File: src/rtl/hazard_pkg.sv
// Shared types for the pipeline hazard controller: forward selects, memory-wait FSM states.
package hazard_pkg;

  typedef enum logic [1:0] {
    FWD_RF = 2'b00,
    FWD_W  = 2'b01,
    FWD_M  = 2'b10
  } fwd_sel_t;

  typedef enum logic [1:0] {
    IDLE     = 2'b00,
    MEM_WAIT = 2'b01,
    ERR      = 2'b10
  } hz_state_t;

  localparam int REG_ZERO = 0;

  // Performance counters hold at all-ones rather than wrapping.
  function automatic logic [31:0] sat_inc32(input logic [31:0] v);
    return (v == 32'hFFFF_FFFF) ? v : v + 32'd1;
  endfunction

endpackage

File: src/rtl/hazard_fwd_sel.sv
// EX-stage forward select for one source operand; purely combinational, M result beats W result.
module hazard_fwd_sel
  import hazard_pkg::*;
#(
  parameter int REG_W = 5
) (
  input  logic [REG_W-1:0] rs_i,
  input  logic [REG_W-1:0] rd_m_i,
  input  logic [REG_W-1:0] rd_w_i,
  input  logic             reg_write_m_i,
  input  logic             reg_write_w_i,
  output fwd_sel_t         fwd_o
);

  logic rs_nonzero;

  // x0 is hardwired, so a write to it must never be forwarded.
  assign rs_nonzero = (rs_i != REG_W'(REG_ZERO));

  always_comb begin
    fwd_o = FWD_RF;
    if (rs_nonzero && reg_write_m_i && (rd_m_i == rs_i)) begin
      fwd_o = FWD_M;
    end else if (rs_nonzero && reg_write_w_i && (rd_w_i == rs_i)) begin
      fwd_o = FWD_W;
    end
  end

endmodule

File: src/rtl/hazard_unit.sv
// Hazard controller: combinational stall/flush/forward with a registered memory-wait FSM and sticky timeout.
// Optional HAZARD_PERF_CNT_EN adds saturating lw-stall and mem-stall cycle counters.
module hazard_unit
  import hazard_pkg::*;
#(
  parameter int REG_W       = 5,
  parameter int MEM_TIMEOUT = 16,
  parameter int CNT_W       = 5
) (
  input  logic             clk_i,
  input  logic             reset_i,
  input  logic [REG_W-1:0] rs1D_i,
  input  logic [REG_W-1:0] rs2D_i,
  input  logic [REG_W-1:0] rs1E_i,
  input  logic [REG_W-1:0] rs2E_i,
  input  logic [REG_W-1:0] rdE_i,
  input  logic [REG_W-1:0] rdM_i,
  input  logic [REG_W-1:0] rdW_i,
  input  logic             load_E_i,
  input  logic             reg_writeM_i,
  input  logic             reg_writeW_i,
  input  logic             pc_srcE_i,
  input  logic             mem_reqM_i,
  input  logic             mem_readyM_i,
  output logic [1:0]       forwardAE_o,
  output logic [1:0]       forwardBE_o,
  output logic             stallF_o,
  output logic             stallD_o,
  output logic             stallE_o,
  output logic             stallM_o,
  output logic             flushD_o,
  output logic             flushE_o,
  output logic             flushW_o,
  output logic             mem_err_o
`ifdef HAZARD_PERF_CNT_EN
  ,
  output logic [31:0]      lw_stall_cnt_o,
  output logic [31:0]      mem_stall_cnt_o
`endif
);

  hz_state_t        state_q, state_d;
  logic [CNT_W-1:0] wait_cnt_q, wait_cnt_d;
  logic             mem_err_q, mem_err_d;
  fwd_sel_t         fwd_a, fwd_b;
  logic             lw_stall;
  logic             mem_stall;

  hazard_fwd_sel #(.REG_W(REG_W)) u_fwd_a (
    .rs_i          (rs1E_i),
    .rd_m_i        (rdM_i),
    .rd_w_i        (rdW_i),
    .reg_write_m_i (reg_writeM_i),
    .reg_write_w_i (reg_writeW_i),
    .fwd_o         (fwd_a)
  );

  hazard_fwd_sel #(.REG_W(REG_W)) u_fwd_b (
    .rs_i          (rs2E_i),
    .rd_m_i        (rdM_i),
    .rd_w_i        (rdW_i),
    .reg_write_m_i (reg_writeM_i),
    .reg_write_w_i (reg_writeW_i),
    .fwd_o         (fwd_b)
  );

  assign lw_stall = load_E_i && (rdE_i != REG_W'(REG_ZERO)) &&
                    ((rdE_i == rs1D_i) || (rdE_i == rs2D_i));

  // The ready cycle itself never stalls, so release costs no extra cycle.
  assign mem_stall = ((state_q == IDLE) && mem_reqM_i && !mem_readyM_i) ||
                     ((state_q == MEM_WAIT) && !mem_readyM_i) ||
                     (state_q == ERR);

  always_comb begin
    state_d    = state_q;
    wait_cnt_d = wait_cnt_q;
    mem_err_d  = mem_err_q;
    case (state_q)
      IDLE: begin
        if (mem_reqM_i && !mem_readyM_i) begin
          state_d    = MEM_WAIT;
          wait_cnt_d = CNT_W'(1);
        end
      end
      MEM_WAIT: begin
        if (mem_readyM_i) begin
          state_d    = IDLE;
          wait_cnt_d = '0;
        end else if (wait_cnt_q == CNT_W'(MEM_TIMEOUT - 1)) begin
          state_d   = ERR;
          mem_err_d = 1'b1;
        end else begin
          wait_cnt_d = wait_cnt_q + CNT_W'(1);
        end
      end
      ERR: begin
        mem_err_d = 1'b1;
      end
      default: begin
        state_d    = IDLE;
        wait_cnt_d = '0;
      end
    endcase
  end

  always_ff @(posedge clk_i or posedge reset_i) begin
    if (reset_i) begin
      state_q    <= IDLE;
      wait_cnt_q <= '0;
      mem_err_q  <= 1'b0;
    end else begin
      state_q    <= state_d;
      wait_cnt_q <= wait_cnt_d;
      mem_err_q  <= mem_err_d;
    end
  end

  // Outputs are gated by reset so the pipeline is released the instant reset rises.
  always_comb begin
    forwardAE_o = FWD_RF;
    forwardBE_o = FWD_RF;
    stallF_o    = 1'b0;
    stallD_o    = 1'b0;
    stallE_o    = 1'b0;
    stallM_o    = 1'b0;
    flushD_o    = 1'b0;
    flushE_o    = 1'b0;
    flushW_o    = 1'b0;
    if (!reset_i) begin
      forwardAE_o = fwd_a;
      forwardBE_o = fwd_b;
      if (mem_stall) begin
        // E stays frozen, so a pending branch or load-use flush re-asserts after release.
        stallF_o = 1'b1;
        stallD_o = 1'b1;
        stallE_o = 1'b1;
        stallM_o = 1'b1;
        flushW_o = 1'b1;
      end else begin
        stallF_o = lw_stall;
        stallD_o = lw_stall;
        flushE_o = lw_stall | pc_srcE_i;
        flushD_o = pc_srcE_i;
      end
    end
  end

  assign mem_err_o = mem_err_q;

`ifdef HAZARD_PERF_CNT_EN
  logic [31:0] lw_cnt_q, lw_cnt_d;
  logic [31:0] mem_cnt_q, mem_cnt_d;

  always_comb begin
    lw_cnt_d  = lw_cnt_q;
    mem_cnt_d = mem_cnt_q;
    if (mem_stall) begin
      mem_cnt_d = sat_inc32(mem_cnt_q);
    end else if (lw_stall) begin
      lw_cnt_d = sat_inc32(lw_cnt_q);
    end
  end

  always_ff @(posedge clk_i or posedge reset_i) begin
    if (reset_i) begin
      lw_cnt_q  <= '0;
      mem_cnt_q <= '0;
    end else begin
      lw_cnt_q  <= lw_cnt_d;
      mem_cnt_q <= mem_cnt_d;
    end
  end

  assign lw_stall_cnt_o  = lw_cnt_q;
  assign mem_stall_cnt_o = mem_cnt_q;
`endif

endmodule

File: config.mk
export PLATFORM = ihp-sg13g2
export DESIGN_NAME = hazard_unit
export DESIGN_NICKNAME = d
export VERILOG_FILES = /design/src/rtl/hazard_pkg.sv /design/src/rtl/hazard_fwd_sel.sv /design/src/rtl/hazard_unit.sv
export SDC_FILE = /design/constraint.sdc
export NUM_CORES = 1
export LEC_CHECK = 0
export BUFFER_PORTS_ARGS = -buffer_cell sg13g2_buf_4
export CORE_AREA = 20 20 83 86
export CTS_CLUSTER_SIZE = 8
export DETAILED_ROUTE_END_ITERATION = 10
export DIE_AREA = 0 0 103 106
export HOLD_SLACK_MARGIN = 0.15
export PLACE_DENSITY = 0.69
export REMOVE_ABC_BUFFERS = 1
export SLEW_MARGIN = 20
export SYNTH_ARGS = -nofsm -noshare
export SYNTH_HDL_FRONTEND = slang
export SYNTH_SLANG_ARGS = --single-unit
File: constraint.sdc
create_clock -name clk_i -period 2.1 [get_ports clk_i]
set_input_delay 0.42 -clock clk_i [delete_from_list [all_inputs] [get_ports clk_i]]
set_output_delay 0.42 -clock clk_i [all_outputs]
set_load 0.005 [all_outputs]
==> metrics <==
Die ar. 10,900 sq um; Sink Count 8; Vias/cell ~5.6; Max VDD drop 0.978 mV; first-pass GRT wire length about 6.9 mm; Core Footprint 3770 sq um; critical path fanouts, max 3; Inserted Clock Buffers 3; Final Slew Violations 0; die height between 100 and 150 um; port buffer count between 50 and 60; Post-route DRC 0; Synth Area per Inst about 13 sq um; status finished, final reports clean; Final Setup Violations 0; First-pass DRT Iterations 3; tapcell count 0; number of gates resized after CTS 0; Routed Antenna Nets 0; most instantiated cells after synthesis 16 x xnor2_1, 15 x xor2_1, 8 x dfrbpq_1, 8 x nand2_1; relative slew slack around nine tenths; post-synthesis instance total 112; Non-Filler Instances 168; count leader, synth xnor2_1; clock period minus worst slack about 1.6 ns; area leader, netlist dfrbpq_1; f_max slightly above 0.6 GHz; initial core utilization approximately 39%; final-report hold violation count 0; Final WS setup between 0.4 and 0.5 ns; Worst-Margin Slew ~0.22 ns; Worst Path Required 1.68 ns; pwr/cell area 183 nW/um^2; final worst path period share 76.5%; Die Width just over 100 um; CTS H-tree lvls 1; Max stage delay on crit path around 0.18 ns; routed vias 937; Worst-Skew Late Latency around 0.15 ns; CP Capture Type primary output; Layout Nets about 210; critical path class in2out; Seq cells post-synth 8; number of global-route vias before repair ~1,000; Worst Setup Start Kind input pin; Placed Instances roughly 170; Mapped Area roughly 1500 sq um; crit-path cells buf_4 > nor4_1 > nor2b_1 > nor4_1 > nor4_1 > buf_4; main flop type after synthesis dfrbpq_1; most frequent CP cell nor4_1; Yosys top cell area share 26.3%; WL/cell around 26 um; HP Class reg2reg; CP arrival about 1.2 ns; TritonCTS clock tree done; Slowest cell on crit path nor4_1; initial antenna violation count 0; max-fanout violation count 0; static leakage 113 nW; CTS root buf buf_2; Yosys cell types 23; Placer Congestion roughly 0.6; final wirelength ~4.4 mm; RSZ-0062 raised after global routing no; Diodes inserted 0; IO Count 55; initial detailed-routing violation count 35; synthesis-to-finish area growth 53.9%; GRT Util Overall 5.84%; filler cell count between 150 and 200; # hold bufs at CTS 0; Overall Power ~0.42 mW; Post-CTS Setup Inserts 0; Area contributors post-synth dfrbpq_1 26%, xnor2_1 16%, xor2_1 15%; post-route setup TNS 0 ns; final core utilization 60.7%; Synth warnings 1; site row count 16; clock-pin slew on the worst setup and hold paths approximately 0.040 ns; post-synthesis sequential area ratio 26.3%; area of the multi-input gates slightly above 1000 sq um; share of layout cells above drive strength 1 35.1%; FF/Latch Area around 400 sq um; DP Wirelength between 3 and 4 mm; Max-cap violations 0; Max Root-Sink Buffers 2; DP Worst Slack between 0.5 and 0.6 ns; clock skew 0.00439 ns; Congestion Overflow GR 0; largest net degree at the start of global routing 9
## power breakdown
| group | internal [mW] | switching [mW] |
|---|---|---|
| Combinational | 0.0785 | 0.0523 |
| Sequential | 0.219 | 0.00759 |
| Clock | 0.0282 | 0.0321 |
## final cells by class
| cell class | instances | area share [%] |
|---|---|---|
| repair buffers | 57 | 35.2 |
| flip-flops and latches | 8 | 17.1 |
| multi-input cells | 93 | 44.8 |
| inverters | 7 | 1.66 |
| clock buffers | 3 | 1.19 |
## critical path: cells and delay by family
kind	cells	cell delay, ns
buffers and inverters	2	0.21
and+or+nand+nor	4	0.55
## metal layers
layer   vias up  share of wire (%)  wire length [um]  global-route usage [%]
Metal3       12                 46              2000                    8.95
Metal5        -                  0                 0                       0
Metal4        0                1.6                69                   0.184
Metal1      502                  -                 -                       -
Metal2      423                 53              2310                    15.2
## flip-flops by register name, indices dropped and copies added (netlist names)
register    count
state_q         2
mem_err_o       1
wait_cnt_q      5
## stage by stage
step | hold slack (ns) | instance area [sq um]
after CTS | 0.331 | 2290
after global routing | 0.353 | 2290
after floorplan | 0.284 | 1460
after global placement | 0.306 | 2260
after detailed placement | 0.317 | 2260
final | 0.327 | 2290
## cell usage in the layout, fill, tap and decap left out, types with 2 or more instances in the layout
cell / synthesis / layout
xor2_1: 15 / 15
dfrbpq_1: 8 / 8
a22oi_1: 3 / 3
nor3_1: 3 / 3
buf_4: 0 / 54
buf_2: 1 / 3
nor2_1: 6 / 6
xnor2_1: 16 / 16
o21ai_1: 7 / 7
nand4_1: 5 / 5
nor2b_1: 6 / 6
or2_1: 3 / 3
nor4_1: 7 / 7
nand2_1: 8 / 8
inv_1: 7 / 7
a21oi_1: 2 / 2
and2_1: 2 / 2
buf_1: 3 / 3
nand3_1: 5 / 5
## path summary, 6_finish.rpt
check / start / to / slack, ns / cells past startpoint
max in group asynchronous: reset_i / mem_err_o / 1.29 / 3
hold / removal: mem_err_o / mem_err_o / 0.33 / 1
min in group asynchronous: reset_i / wait_cnt_q[4] / 0.78 / 3
setup / recovery: rs1E_i[0] / forwardAE_o[0] / 0.49 / 6
setup reg to reg: wait_cnt_q[1] / mem_err_o / 1.10 / 4
hold reg to reg: mem_err_o / mem_err_o / 0.33 / 1
## cells by family (layout without fill, tap and decap cells)
kind of cell | after synthesis | count (layout) | synth area share [%]
and+or+nand+nor | 48 | 48 | 29.3
buffers and inverters | 11 | 67 | 4.63
AOI/OAI and AO/OA | 14 | 14 | 9.51
xor gates and xnor gates | 31 | 31 | 30.2
DFF | 8 | 8 | 26.3
Note: power is estimated with default switching activity, not from simulation.
